===== src/rtl/reg_file_dump_reader_pkg.sv =====
`default_nettype none
// ============================================================================
//  Module   : reg_file_dump_reader_pkg
//  Purpose  : Shared definitions for the register-file dump reader. Holds the
//             register geometry used by the RF and the datapath, and the dump
//             FSM state encoding.
//  Revision : 1.0 - initial release
// ============================================================================
package reg_file_dump_reader_pkg;

  // Register-file geometry shared with the RF and the datapath.
  localparam int c_reg_addr_w = 5;
  localparam int c_reg_data_w = 32;

  // Dump FSM states. The encoding is fixed so the state can be decoded
  // by debug tooling.
  typedef enum logic [1:0] {
    ST_IDLE  = 2'd0,
    ST_FETCH = 2'd1,
    ST_SEND  = 2'd2,
    ST_DONE  = 2'd3
  } dump_state_e;

  // The reader owns the RF read port exactly while fetching or sending.
  function automatic logic state_is_busy(input dump_state_e s);
    return (s == ST_FETCH) || (s == ST_SEND);
  endfunction

endpackage : reg_file_dump_reader_pkg
`default_nettype wire


===== src/rtl/reg_file_dump_reader.sv =====
`default_nettype none
// ============================================================================
//  Module   : reg_file_dump_reader
//  Purpose  : While the core is halted, walks register addresses
//             FIRST_ADDR..LAST_ADDR over one RF read port and streams each
//             (address, value) pair out on a valid/ready handshake, then
//             pulses done. Pulses aborted instead if the core resumes mid-dump.
//  Ports    : clk, rst        clock / synchronous active-high reset
//             start, halted   dump request; core-halted qualifier
//             rf_addr/rf_data RF read address (registered) / combinational data
//             out_valid/ready beat handshake
//             out_addr/data   index and value of the current beat
//             busy            high while fetching or sending
//             done, aborted   one-cycle completion / abort pulses
//  Revision : 1.0 - initial release
// ============================================================================
module reg_file_dump_reader
  import reg_file_dump_reader_pkg::*;
#(
  parameter int ADDR_W     = c_reg_addr_w,
  parameter int DATA_W     = c_reg_data_w,
  parameter int FIRST_ADDR = 0,
  parameter int LAST_ADDR  = 31   // must be >= FIRST_ADDR
) (
  input  logic              clk,
  input  logic              rst,
  input  logic              start,
  input  logic              halted,
  output logic [ADDR_W-1:0] rf_addr,
  input  logic [DATA_W-1:0] rf_data,   // signed register content, passed through as-is
  output logic              out_valid,
  input  logic              out_ready,
  output logic [ADDR_W-1:0] out_addr,
  output logic [DATA_W-1:0] out_data,
  output logic              busy,
  output logic              done,
  output logic              aborted
);

  localparam logic [ADDR_W-1:0] c_first = ADDR_W'(FIRST_ADDR);
  localparam logic [ADDR_W-1:0] c_last  = ADDR_W'(LAST_ADDR);

  dump_state_e       state_q, state_d;
  logic [ADDR_W-1:0] idx_q, idx_d;
  logic              out_valid_q, out_valid_d;
  logic [ADDR_W-1:0] out_addr_q, out_addr_d;
  logic [DATA_W-1:0] out_data_q, out_data_d;
  logic              busy_q, busy_d;
  logic              done_q, done_d;
  logic              aborted_q, aborted_d;

  // Next-state and next-output logic. Every output is a flop; the pulse
  // outputs (done/aborted) default low so they last exactly one cycle.
  always_comb begin
    state_d     = state_q;
    idx_d       = idx_q;
    out_valid_d = out_valid_q;
    out_addr_d  = out_addr_q;
    out_data_d  = out_data_q;
    done_d      = 1'b0;
    aborted_d   = 1'b0;

    case (state_q)
      ST_IDLE: begin
        // A start without halted is dropped silently; nothing is queued.
        if (start && halted) begin
          state_d = ST_FETCH;
          idx_d   = c_first;
        end
      end

      ST_FETCH: begin
        // rf_addr has been driven from idx for a full cycle, so rf_data
        // is settled here. A running core means the RF may change under
        // us, so the dump is abandoned without producing a beat.
        if (!halted) begin
          aborted_d = 1'b1;
          state_d   = ST_IDLE;
        end else begin
          out_data_d  = rf_data;
          out_addr_d  = idx_q;
          out_valid_d = 1'b1;
          state_d     = ST_SEND;
        end
      end

      ST_SEND: begin
        // The beat is held until accepted even if halted drops meanwhile;
        // a presented beat is never retracted.
        if (out_valid_q && out_ready) begin
          out_valid_d = 1'b0;
          if (!halted) begin
            aborted_d = 1'b1;
            state_d   = ST_IDLE;
          end else if (idx_q == c_last) begin
            // idx stops at LAST_ADDR, so rf_addr is left pointing there.
            done_d  = 1'b1;
            state_d = ST_DONE;
          end else begin
            idx_d   = idx_q + 1'b1;
            state_d = ST_FETCH;
          end
        end
      end

      ST_DONE: begin
        state_d = ST_IDLE;
      end

      default: begin
        state_d = ST_IDLE;
      end
    endcase

    // busy is registered alongside the state so it tracks it exactly.
    busy_d = state_is_busy(state_d);
  end

  always_ff @(posedge clk) begin
    if (rst) begin
      state_q     <= ST_IDLE;
      idx_q       <= c_first;
      out_valid_q <= 1'b0;
      out_addr_q  <= '0;
      out_data_q  <= '0;
      busy_q      <= 1'b0;
      done_q      <= 1'b0;
      aborted_q   <= 1'b0;
    end else begin
      state_q     <= state_d;
      idx_q       <= idx_d;
      out_valid_q <= out_valid_d;
      out_addr_q  <= out_addr_d;
      out_data_q  <= out_data_d;
      busy_q      <= busy_d;
      done_q      <= done_d;
      aborted_q   <= aborted_d;
    end
  end

  // The RF read address is the index register itself; no extra flop needed.
  assign rf_addr   = idx_q;
  assign out_valid = out_valid_q;
  assign out_addr  = out_addr_q;
  assign out_data  = out_data_q;
  assign busy      = busy_q;
  assign done      = done_q;
  assign aborted   = aborted_q;

endmodule : reg_file_dump_reader
`default_nettype wire

===== config.mk =====
export PLATFORM = asap7
export DESIGN_NAME = reg_file_dump_reader
export DESIGN_NICKNAME = d
export VERILOG_FILES = /design/src/rtl/reg_file_dump_reader_pkg.sv /design/src/rtl/reg_file_dump_reader.sv
export SDC_FILE = /design/constraint.sdc
export NUM_CORES = 1
export LEC_CHECK = 0
export ABC_AREA = 1
export BUFFER_PORTS_ARGS = -buffer_cell BUFx3_ASAP7_75t_R
export CORE_MARGIN = 1
export CORE_UTILIZATION = 40
export CORNER = TC
export DETAILED_ROUTE_END_ITERATION = 8
export GPL_TIMING_DRIVEN = 0
export PLACE_DENSITY_LB_ADDON = 0.3
export SLEW_MARGIN = 0
export SYNTH_ARGS = -nofsm -noshare
export SYNTH_HDL_FRONTEND = slang
export SYNTH_SLANG_ARGS = --single-unit
export TNS_END_PERCENT = 10

===== constraint.sdc =====
# times in ps, capacitances in fF
create_clock -name clk -period 435 [get_ports clk]
set_input_delay 21.75 -clock clk [delete_from_list [all_inputs] [get_ports clk]]
set_output_delay 21.75 -clock clk [all_outputs]
set_load 1 [all_outputs]

## After elaboration in Yosys (flattened, before gate mapping)

Index checks and enable logic that the tools add are counted.

- Flip-flop bits (word level): 48
- Input port bits: 37
- Output and inout port bits: 46
- Logic and storage cells: 51

- Add/subtract/negate cells: 1
- Eq/ne operators: 11
- Mux-type cells: 18
- Bitwise gates (word level): 3
- Reductions and logical operators: 10

Operator list:

| kind | number |
|---|---|
| 5-bit 2-to-1 mux | 4 |
| 2-bit 2-to-1 mux | 5 |
| 2-bit != test, second input constant | 5 |
| 5-bit one-hot mux with 2 select lines | 1 |
| 2-bit one-hot mux with 4 select lines | 1 |
| 2-bit equality test, second input constant | 3 |
| 5-bit by 1-bit adder with 5-bit output, second input constant | 1 |
| 5-bit equality test, second input constant | 1 |
| 1-bit 2-to-1 mux | 5 |
| 5-bit AND reduction | 1 |
| 2-bit by 1-bit equality test with 1-bit output, second input constant | 2 |
| 1-bit one-hot mux with 2 select lines | 2 |
| 2-bit nonzero test | 2 |
| 4-bit OR reduction | 1 |
| 1-bit NOT | 3 |
| 3-bit AND reduction | 1 |
| 1-bit logical AND | 2 |
| 2-bit zero test | 1 |
| 2-bit AND reduction | 1 |
| 1-bit logical OR | 1 |

## Logic depth before layout (Yosys ltp)

Gate-level depths: netlist of the first run.

- Word-level depth: 7
- Mapped depth: 6
- Gate-level depth less buffers: 6

## Worst setup path after synthesis of the first run

OpenSTA, ideal clock, no wires.

- Path type: register -> register
- Start: register idx_q[0], in the netlist rf_addr[0]
- End: register busy_q, in the netlist busy
- Library setup time: 19.2 ps
- Arrival time: 199.6 ps
- Required time: 415.8 ps
- Setup slack: 216.2 ps
- Stages on the path, launching flop included: 6
- Buffers on the path: 0
- Clock period less this slack: 218.8 ps
- Cell sequence: DFFHQNx1 -> NOR2x2 -> NAND2x2 -> NOR2x2 -> AOI21x1 -> OA21x2

- Longest elaborated chain between the ends: 7
- Elaborated cells between the ends (all ways): 8
- Classes of those cells: 3 x eq/ne; 4 x mux; 1 x reduce/logical

RTL lines:

| item | line | source |
|---|---|---|
| start, declared | reg_file_dump_reader.sv:44 | `logic [ADDR_W-1:0] idx_q, idx_d;` |
| start signal, assigned | reg_file_dump_reader.sv:122 | `idx_q <= c_first;` |
| start signal, assigned | reg_file_dump_reader.sv:131 | `idx_q <= idx_d;` |
| 5-bit equality test * | reg_file_dump_reader.sv:95 | `end else if (idx_q == c_last) begin` |
| 2-bit 2-to-1 mux * | reg_file_dump_reader.sv:95 |  |
| 2-bit 2-to-1 mux * | reg_file_dump_reader.sv:92 | `if (!halted) begin` |
| 2-bit 2-to-1 mux * | reg_file_dump_reader.sv:90 | `if (out_valid_q && out_ready) begin` |
| 2-bit one-hot mux with 4 select lines * | reg_file_dump_reader.sv:63 | `case (state_q)` |
| 2-bit by 1-bit equality test with 1-bit output / 2-bit equality test (equally long branches) | reg_file_dump_reader_pkg.sv:26 | `return (s == ST_FETCH) \|\| (s == ST_SEND);` |
| 1-bit logical OR * | reg_file_dump_reader_pkg.sv:26 |  |
| end signal, assigned | reg_file_dump_reader.sv:135 | `busy_q <= busy_d;` |
| end, declared | reg_file_dump_reader.sv:48 | `logic busy_q, busy_d;` |

Every way passes the cells marked *; elsewhere a longest branch is shown, timed or not.
A chain may end at the register's enable or synchronous reset.

## Worst setup path in the final report of the first run

- Start: register idx_q[0], in the netlist rf_addr[0]
- End: register idx_q[1], in the netlist rf_addr[1]

- Longest elaborated chain between the ends: 5
- Elaborated cells between the ends (all ways): 8
- Classes of those cells: 1 x add/sub; 2 x eq/ne; 4 x mux; 1 x reduce/logical

RTL lines:

| item | line | source |
|---|---|---|
| 5-bit by 1-bit adder with 5-bit output | reg_file_dump_reader.sv:100 | `idx_d = idx_q + 1'b1;` |
| 5-bit 2-to-1 mux | reg_file_dump_reader.sv:95 |  |
| 5-bit 2-to-1 mux | reg_file_dump_reader.sv:92 |  |
| 5-bit 2-to-1 mux | reg_file_dump_reader.sv:90 |  |
| 5-bit one-hot mux with 2 select lines | reg_file_dump_reader.sv:63 |  |

Several ways; a longest one is shown, not always the timed one. The select of a mux whose other input is x is not followed.

==> metrics.md, run 1 <==
| Metric | Value |
|---|---|
| First-pass DRT Iterations | `2` |
| Syn-to-layout area delta | `49.1%` |
| Internal power of the cells | `approximately 210 µW` |
| Register area share after synthesis | `a little under half` |
| First-pass GRT wire length | `1.09 mm` |
| Combinational power share | `16.4%` |
| Clock slew seen by the registers of the worst setup and hold paths | `between 40 and 50 ps` |
| Worst Tran Pin Value | `between 60 and 70 ps` |
| Final number of hold-violating endpoints | `0` |
| Yosys warns | `1` |
| Switch Pwr | `approximately 63 µW` |
| Worst vdd ir | `about 1.6 mV` |
| Die area | `~120 µm²` |
| Worst Setup Start Kind | `flip-flop` |
| #FFs+latches synth | `48` |
| Pins Over Slew Limit | `0` |
| Synth area leaders | `DFFHQNx1, OA21x2, INVx1` |
| RSZ-0062 raised after global routing | `no` |
| Top delay family on crit path | `simple AND/OR/NAND/NOR gates` |
| Pin count of the biggest net entering global routing | `16` |
| Die Wd | `10.7 µm` |
| Global route overflow | `0` |
| Initial core utilization | `between 40% and 50%` |
| Final core occ | `between 60% and 70%` |
| Crit path buf inv count | `0` |
| Core Footprint | `75.1 µm²` |
| Crit path arrival time | `~280 ps` |
| Post-route ant nets | `0` |
| Clk Latency, worst-skew pair | `between 50 and 60 ps` |
| WP data required | `approximately 480 ps` |
| Most frequent cells in the layout | `BUFx3, BUFx2, OA21x2` |
| Synth Net Count | `278` |
| Max Clock Skew | `5.50 ps` |
| Slowest cell on crit path | `DFFHQNx1` |
| Tot GR Track Use | `under 10%` |
| GP Congestion | `0.507` |
| Share of layout cells above drive strength 1 | `between 60 and 70%` |
| Crit-path cells | `NOR2x2 -> NAND2x2 -> NOR2x2 -> AOI21x1 -> NAND2x1 -> AOI21x1` |
| CTS HTree Levels | `2` |
| Tmin final | `~240 ps` |
| Synth top area share | `between 40 and 50%` |
| Status | `finished clean` |
| Setup violators final | `0` |
| WL per Instance | `approximately 1.5 µm` |
| Clk pwr share | `~33%` |
| Iter 0 DRT Violations | `24` |
| Seq pwr share | `just over 50%` |
| CTS sink cnt | `between 40 and 50` |
| Total CTS buffers | `5` |
| TritonCTS clock tree | `done` |
| Worst slew margin | `between 70% and 80%` |
| Num rows | `32` |
| Num ports | `83` |
| CTS root buf | `BUFx2` |
| Post-DP HPWL | `between 400 and 500 µm` |
| Via-per-instance ratio | `~5.5` |
| Residual DRC | `0` |
| Highest Clock Rate | `slightly above 4 GHz` |
| IO buf count | `81` |
| Die height | `between 10 and 15 µm` |
| CP max stage delay | `between 70 and 80 ps` |
| Post-layout net count | `between 400 and 500` |
| Syn_area_per_cell | `~0.13 µm²` |
| Vias | `~2500` |
| Lkg Pwr | `~50 nW` |
| Distinct cells, synth | `19` |
| Synth Cell Area | `between 30 and 40 µm²` |
| Longest Clk Path Bufs | `2` |
| Crit Path Max Fanout | `5` |
| # diodes | `0` |
| Area leader, netlist | `DFFHQNx1` |
| Crit Path Category | `flip-flop to flip-flop` |
| Drt total wl | `682 µm` |
| Number of max-cap violations | `0` |
| Switching share of power | `a little under a quarter` |
| Endpoint class of the critical path | `flip-flop` |
| Vias in the first global route | `between 2000 and 3000` |
| HP Class | `input pin to flip-flop` |
| Post-Route Setup TNS | `0 ps` |
| PD cells | `just under 6000 nW/µm²` |
| Tcrit/Tclk final | `between 50% and 60%` |
| Cell count after synthesis | `~240` |
## area by class of cell
class                   instances  area (µm²)
repair buffers                149        12.0
plain buffers                  12        1.04
clock buffers                   7        1.01
flip-flops and latches         48        14.0
well taps                      64        1.87
fillers                       412        29.6
multi-input cells             126        13.0
inverters                      55        2.46
clock inverters                 1      0.0729
## layer usage
metal  GRT usage (%)  up-vias  routed length [µm]
M2              14.9     1278                 251
M7                 0        -                   0
M4              2.83       50                  69
M3              15.4      131                 322
M1                 -     1070                   -
M6                 0        0                   0
M5              2.76        0                  38
## final timing paths
| path | cells past startpoint | slack (ps) | start | to |
|---|---|---|---|---|
| worst min register to register | 2 | 68 | rf_addr[4]$_SDFFE_PP0P_ | out_addr[4]$_SDFFE_PP0P_ |
| worst max-delay path | 6 | 194 | rf_addr[0]$_SDFFE_PP0P_ | rf_addr[1]$_SDFFE_PP0P_ |
| worst max register to register | 6 | 194 | rf_addr[0]$_SDFFE_PP0P_ | rf_addr[1]$_SDFFE_PP0P_ |
| worst min-delay path | 4 | 5 | rst | state_q[1]$_SDFF_PP0_ |
## worst reg2reg max path: cells and delay by family (launching register included)
family | cells | stage delay [ps]
compound gates | 2 | 53
flops | 1 | 78
simple gates | 4 | 98
## per-stage QoR
step | cell area (µm²) | worst slack [ps] | hold WS (ps) | total power [mW] | cells
after floorplan | 30.5 | 216 | 31.3 | 0.161 | 241
after global placement | 39.5 | 199 | 43.4 | 0.176 | 386
after detailed placement | 39.5 | 198 | 43.5 | 0.177 | 386
after CTS | 45.4 | 192 | 0.728 | 0.271 | 461
after global routing | 45.5 | 182 | 0.575 | 0.277 | 462
final | 45.5 | 194 | 4.70 | 0.270 | 462
## power by group through the flow
stage | combinational [mW] | sequential (mW) | clock [mW]
global placement | 0.0337 | 0.143 | 0
floorplan | 0.0188 | 0.143 | 0
finish | 0.0443 | 0.137 | 0.0895
CTS | 0.0442 | 0.137 | 0.0902
detailed placement | 0.0339 | 0.143 | 0
global route | 0.0464 | 0.137 | 0.0940
## kinds of logic (layout without fill, tap and decap cells)
group                  Yosys count  in the layout  synth area share [%]
flip-flops                      48             48                  45.8
AND/OR/NAND/NOR                 32             32                  10.9
AO/OA/AOI/OAI                   94             94                  31.8
buffers and inverters           67            224                  11.5
## registers in the layout, indices dropped and copies added (netlist names)
register   flops
out_data      32
out_addr       5
rf_addr        5
state_q        2
aborted        1
busy           1
done           1
out_valid      1
## cells in the mapped netlist
master,n
OA21x2,80
INVx1,51
DFFHQNx1,48
NOR2x1,11
BUFx2,9
NAND2x1,9
AOI21x1,7
INVx2,4
OAI21x1,4
AND3x1,3
AO21x1,3
NAND3x1,3
BUFx6f,2
NOR2x2,2
AND2x2,1
AND3x4,1
BUFx3,1
NAND2x2,1
OR4x1,1
## timing repair
| action | CTS | global route |
|---|---|---|
| hold buffers | 67 | 1 |
| setup buffers | 0 | 0 |
| resized for setup | 0 | 0 |
| endpoints found under the hold margin | 40 | 1 |
(Power assumes the default switching activity.)
==> run 2, diff against run 1 <==
Clock period 435 ps to 230 ps, I/O delays scaled along.
==> run 2 against run 1 <==
Effect of this change:
- critical path depth down 1
- largest power group unchanged
- die area unchanged
- critical path type unchanged
- cell count up 7.6%
==> metrics.md, run 2 (synthesis gave the netlist of run 1 again) <==
| Metric | Value |
|---|---|
| Status | `finished clean` |
| Vias | `between 2000 and 3000` |
| Num rows | `32` |
| Setup WS post-layout | `5.33 ps` |
| WL per Instance | `between 1 and 1.5 µm` |
| Post-DP HPWL | `between 400 and 500 µm` |
| Drt total wl | `738 µm` |
| HP Class | `input pin to flip-flop` |
| Dpl cell area | `approximately 39 µm²` |
| M2 WL | `between 200 and 300 µm` |
| Tcrit/Tclk final | `around 98%` |
| Longest Clk Path Bufs | `2` |
| Highest Clock Rate | `around 4.5 GHz` |
| Lkg Pwr | `roughly 54 nW` |
| First-pass GRT wire length | `1.16 mm` |
| Vias in the first global route | `~2700` |
| PD cells | `roughly 11000 nW/µm²` |
| IO buf count | `between 80 and 90` |
| Pin count of the biggest net entering global routing | `16` |
| Residual DRC | `0` |
| M3 WL | `359 µm` |
| Design Area, Final | `48.7 µm²` |
| Num ports | `between 80 and 90` |
| Initial core utilization | `about two fifths` |
| Tmin final | `around 220 ps` |
| Fill cells | `roughly 390` |
| Die height | `approximately 11 µm` |
| Post-route ant nets | `0` |
| TritonCTS clock tree | `done` |
| CTS sink cnt | `between 40 and 50` |
| Global route overflow | `0` |
| CTS root buf | `BUFx2` |
| Die Wd | `approximately 11 µm` |
| Worst Setup Start Kind | `flip-flop` |
| Die area | `around 120 µm²` |
| Post-Route Setup TNS | `0 ps` |
| Total CTS buffers | `5` |
| Syn-to-layout area delta | `59.5%` |
| Max Clock Skew | `just under 6 ps` |
| Most frequent cells in the layout | `BUFx2, BUFx3, OA21x2` |
| Setup Slack @ Placement | `-6.88 ps` |
| Clk Latency, worst-skew pair | `between 50 and 60 ps` |
| Worst vdd ir | `between 2 and 3 mV` |
| Commonest non-fill, non-tap cell in the layout | `BUFx2` |
| Tot GR Track Use | `under 10%` |
| WP data required | `~280 ps` |
| Worst Tran Pin Value | `around 62 ps` |
| Setup violators final | `0` |
| Max reg flops | `32` |
| Via-per-instance ratio | `~5.4` |
| Crit path arrival time | `~270 ps` |
| Core Footprint | `~75 µm²` |
| Final number of hold-violating endpoints | `0` |
| Clock slew seen by the registers of the worst setup and hold paths | `45 ps` |
| Iter 0 DRT Violations | `27` |
| Tot Pwr | `523 µW` |
| Crit Path Category | `flip-flop to flip-flop` |
| CTS HTree Levels | `2` |
| DR WL M4 | `between 60 and 70 µm` |
| Number of max-cap violations | `0` |
| GP Congestion | `slightly above 0.5` |
| Share of layout cells above drive strength 1 | `68.4%` |
| Post-layout net count | `469` |
| Pins Over Slew Limit | `0` |
| # diodes | `0` |
| Endpoint class of the critical path | `flip-flop` |
| Crit Path Max Fanout | `10` |
| Worst slew margin | `around four fifths` |
| First-pass DRT Iterations | `2` |
run 2: cell type report:
cell class	instances	area (µm²)	area share (%)
Buffer	12	1.31	2.69
Clock buffer	7	1.01	2.07
Clock inverter	1	0.0729	0.150
Inverter	55	2.48	5.09
Multi-Input combinational cell	126	13.1	26.9
Sequential cell	48	14.0	28.8
Tap cell	64	1.87	3.83
Timing Repair Buffer	184	14.9	30.5
run 2: per-layer routing:
metal	share of wire, %	up-vias	global-route usage, %
M7	0	-	0
M6	0	0	0
M5	6.1	0	2.91
M4	9.3	51	2.87
M3	49	147	17.0
M2	36	1351	15.4
M1	-	1140	-
run 2: worst max-delay path, stage by stage, from the launching register on:
cell and delay [ps]:
DFFHQNx2 78, INVx2 17, AND3x4 33, BUFx2 34, OA21x2 30, OA21x2 21
run 2: report_power, final:
part           leakage, nW  switching, mW  internal [mW]
clock                 1.44         0.0847         0.0853
sequential            10.6        0.00263          0.256
combinational         42.4         0.0351         0.0599
run 2: through the flow:
step                      hold slack (ps)  std cells  utilization [%]
after floorplan                      21.0        241                -
after global placement               33.2        386             52.6
after detailed placement             33.2        386             52.6
after CTS                           0.103        484             63.0
after global routing                0.131        497             64.8
final                                2.20        497             64.8
run 2: final timing paths:
check | start | endpoint | slack [ps] | cells after the start
setup / recovery | state_q[0]$_SDFF_PP0_ | out_data[10]$_SDFFE_PP0P_ | 5 | 5
hold reg to reg | rf_addr[4]$_SDFFE_PP0P_ | rf_addr[4]$_SDFFE_PP0P_ | 69 | 2
setup reg to reg | state_q[0]$_SDFF_PP0_ | out_data[10]$_SDFFE_PP0P_ | 5 | 5
hold / removal | rf_data[28] | out_data[28]$_SDFFE_PP0P_ | 2 | 4
run 2: what timing repair did:
item                                    CTS  global route
hold buffers                             86             7
setup buffers                             4             6
hold endpoints to repair                 42             7
resized for setup                         2             6
pin swaps                                 1             3
endpoints found under the setup margin   35            38
==> run 3, diff against run 2 <==
==> constraint.sdc (replaced) <==
# times in ps, capacitances in fF
create_clock -name clk -period 250 [get_ports clk]
set_input_delay 25 -clock clk [delete_from_list [all_inputs] [get_ports clk]]
set_output_delay 25 -clock clk [all_outputs]
set_load 1 [all_outputs]
==> run 3 against run 2 <==
Effect of this change:
- die area unchanged
- combinational power fell by 19%
- non-clock buffer count shrank 35
- sequential cell count did not move
- via count decreased by 5.9%
- final area decreased by 6.5%
- register-to-register slack improved by 7 ps
- first-iteration DRC count rose by 22%
- hold slack gained 4.4 ps
- wire length down 7.6%
- sequential power is 8% lower
- critical path depth increased by 1
==> metrics.md, run 3 (synthesis gave the netlist of run 1 again) <==
| Metric | Value |
|---|---|
| Status | `finished clean` |
| Critical path endpoint | `rf_addr[1]$_SDFFE_PP0P_` |
| Crit path buf inv count | `0` |
| Lkg Pwr | `about 50 nW` |
| Switch Pwr | `~110 µW` |
| Clock slew seen by the registers of the worst setup and hold paths | `around 44 ps` |
| Pin count of the biggest net entering global routing | `16` |
| PD cells | `10300 nW/µm²` |
| Number of max-cap violations | `0` |
| Die area | `around 120 µm²` |
| R2R depth | `6` |
| Longest Clk Path Bufs | `2` |
| Global route overflow | `0` |
| Fill cells | `roughly 410` |
| Num ports | `83` |
| Crit Path Max Fanout | `5` |
| Worst slew margin | `slightly below 80%` |
| Top delay family on crit path | `simple AND/OR/NAND/NOR gates` |
| HP Class | `input pin to flip-flop` |
| Post-route ant nets | `0` |
| TritonCTS clock tree | `done` |
| Crit Path Category | `flip-flop to flip-flop` |
| CP max stage delay | `between 70 and 80 ps` |
| Switching share of power | `between 20% and 30%` |
| Share of layout cells above drive strength 1 | `about two thirds` |
| Worst vdd ir | `approximately 2.7 mV` |
| IO buf count | `~80` |
| Syn-to-layout area delta | `49.1%` |
| Crit path arrival time | `between 200 and 300 ps` |
| CTS sink cnt | `between 40 and 50` |
| Tmin final | `approximately 240 ps` |
| Max reg flops | `32` |
| Most frequent cells in the layout | `BUFx3, BUFx2, OA21x2` |
| Iter 0 DRT Violations | `33` |
| Max Clock Skew | `about 5.6 ps` |
| Clk Latency, worst-skew pair | `between 50 and 60 ps` |
| Worst Tran Pin Value | `between 60 and 70 ps` |
| WP data required | `between 200 and 300 ps` |
| Pins Over Slew Limit | `0` |
| Post-DP HPWL | `roughly 490 µm` |
| Combinational power share | `16.4%` |
| Die Wd | `10.7 µm` |
| First-pass DRT Iterations | `2` |
| Total CTS buffers | `5` |
| Crit-path cells | `NOR2x2 -> NAND2x2 -> NOR2x2 -> AOI21x1 -> NAND2x1 -> AOI21x1` |
| Final core occ | `just over 60%` |
| Via-per-instance ratio | `~5.5` |
| Reg-to-reg setup timing slack | `12 ps` |
| Highest Clock Rate | `between 4 and 5 GHz` |
| Initial core utilization | `between 40% and 50%` |
| CTS HTree Levels | `2` |
| RR Startpoint | `rf_addr[0]$_SDFFE_PP0P_` |
| Residual DRC | `0` |
| First-pass GRT wire length | `1.09 mm` |
| Setup violators final | `0` |
| Internal power of the cells | `361 µW` |
| Clk pwr share | `approximately a third` |
| Post_cts resized | `0` |
| Final number of hold-violating endpoints | `0` |
| Core Footprint | `about 75 µm²` |
| Seq pwr share | `between 50% and 60%` |
| Post-layout net count | `roughly 430` |
| Endpoint class of the critical path | `flip-flop` |
| Crit path depth | `6` |
| GP Congestion | `0.507` |
| Reg2reg end | `rf_addr[1]$_SDFFE_PP0P_` |
| Drt total wl | `approximately 680 µm` |
| Worst Setup Start Kind | `flip-flop` |
| Worst Setup SP | `rf_addr[0]$_SDFFE_PP0P_` |
| Hold slack | `about 6.6 ps` |
| WL per Instance | `1.48 µm` |
| Vias | `between 2000 and 3000` |
| Tot GR Track Use | `approximately 7.4%` |
| Num rows | `32` |
| Commonest non-fill, non-tap cell in the layout | `BUFx3` |
| Vias in the first global route | `between 2000 and 3000` |
| Tcrit/Tclk final | `a little over nine tenths` |
| Die height | `approximately 11 µm` |
| # diodes | `0` |
| CTS root buf | `BUFx2` |
| Slowest cell on crit path | `DFFHQNx1` |
## run 3: cell types whose count changed in the layout (fill, tap and decap cells not counted)
cell	previous run	this run
DFFHQNx2	1	0
INVx1	50	51
INVx2	5	4
DFFHQNx1	47	48
BUFx12f	2	0
NOR2x2	3	2
BUFx3	93	83
BUFx2	104	81
NOR2x1	10	11
## run 3: layer usage
layer	GRT usage, %	vias up	routed length (µm)
M1	-	1070	-
M2	14.9	1285	254
M3	15.4	126	321
M4	2.83	50	68
M5	2.76	0	38
M6	0	0	0
M7	0	-	0
## run 3: stage by stage
step	power (mW)	cell area, µm²	worst slack [ps]	instances	setup TNS [ps]
final	0.470	45.5	12.1	462	0
after global routing	0.482	45.5	-0.193	462	-0.193
after detailed placement	0.307	39.5	13.1	386	0
after CTS	0.472	45.4	6.81	461	0
after global placement	0.307	39.5	13.7	386	0
after floorplan	0.281	30.5	31.2	241	0
## run 3: what timing repair did
action	CTS	global route
hold buffers	67	0
setup buffers	0	1
endpoints found under the hold margin	39	0
endpoints found under the setup margin	0	3
## run 3: cell type report
type                            instances  area (µm²)  share of cell area (%)
Clock inverter                          1      0.0729                   0.160
Multi-Input combinational cell        126        13.0                    28.6
Tap cell                               64        1.87                    4.10
Inverter                               55        2.46                    5.41
Buffer                                 12        1.04                    2.27
Timing Repair Buffer                  149        12.1                    26.5
Sequential cell                        48        14.0                    30.7
Clock buffer                            7        1.01                    2.21
## run 3: worst min path at each step
stage,startpoint,endpoint,slack (ps),cells past startpoint
2_1_floorplan,halted,aborted$_SDFF_PP0_,35,2
3_3_place_gp,rst,rf_addr[0]$_SDFFE_PP0P_,47,2
3_5_place_dp,rst,rf_addr[0]$_SDFFE_PP0P_,47,2
4_1_cts,halted,aborted$_SDFF_PP0_,4,4
5_1_grt,halted,aborted$_SDFF_PP0_,3,4
6_report,halted,aborted$_SDFF_PP0_,7,4
## run 3: power by group through the flow
stage	logic, mW	clock network [mW]	registers [mW]
6_report	0.0768	0.156	0.238
5_1_grt	0.0805	0.164	0.238
3_5_place_dp	0.0590	0	0.248
3_3_place_gp	0.0586	0	0.248
4_1_cts	0.0770	0.157	0.238
2_1_floorplan	0.0327	0	0.248
## run 3: worst register-to-register path, stage by stage, from the launching register on
cell and delay (ps):
DFFHQNx1 76, NOR2x2 30, NAND2x2 24, NOR2x2 25
AOI21x1 38, NAND2x1 17, AOI21x1 15
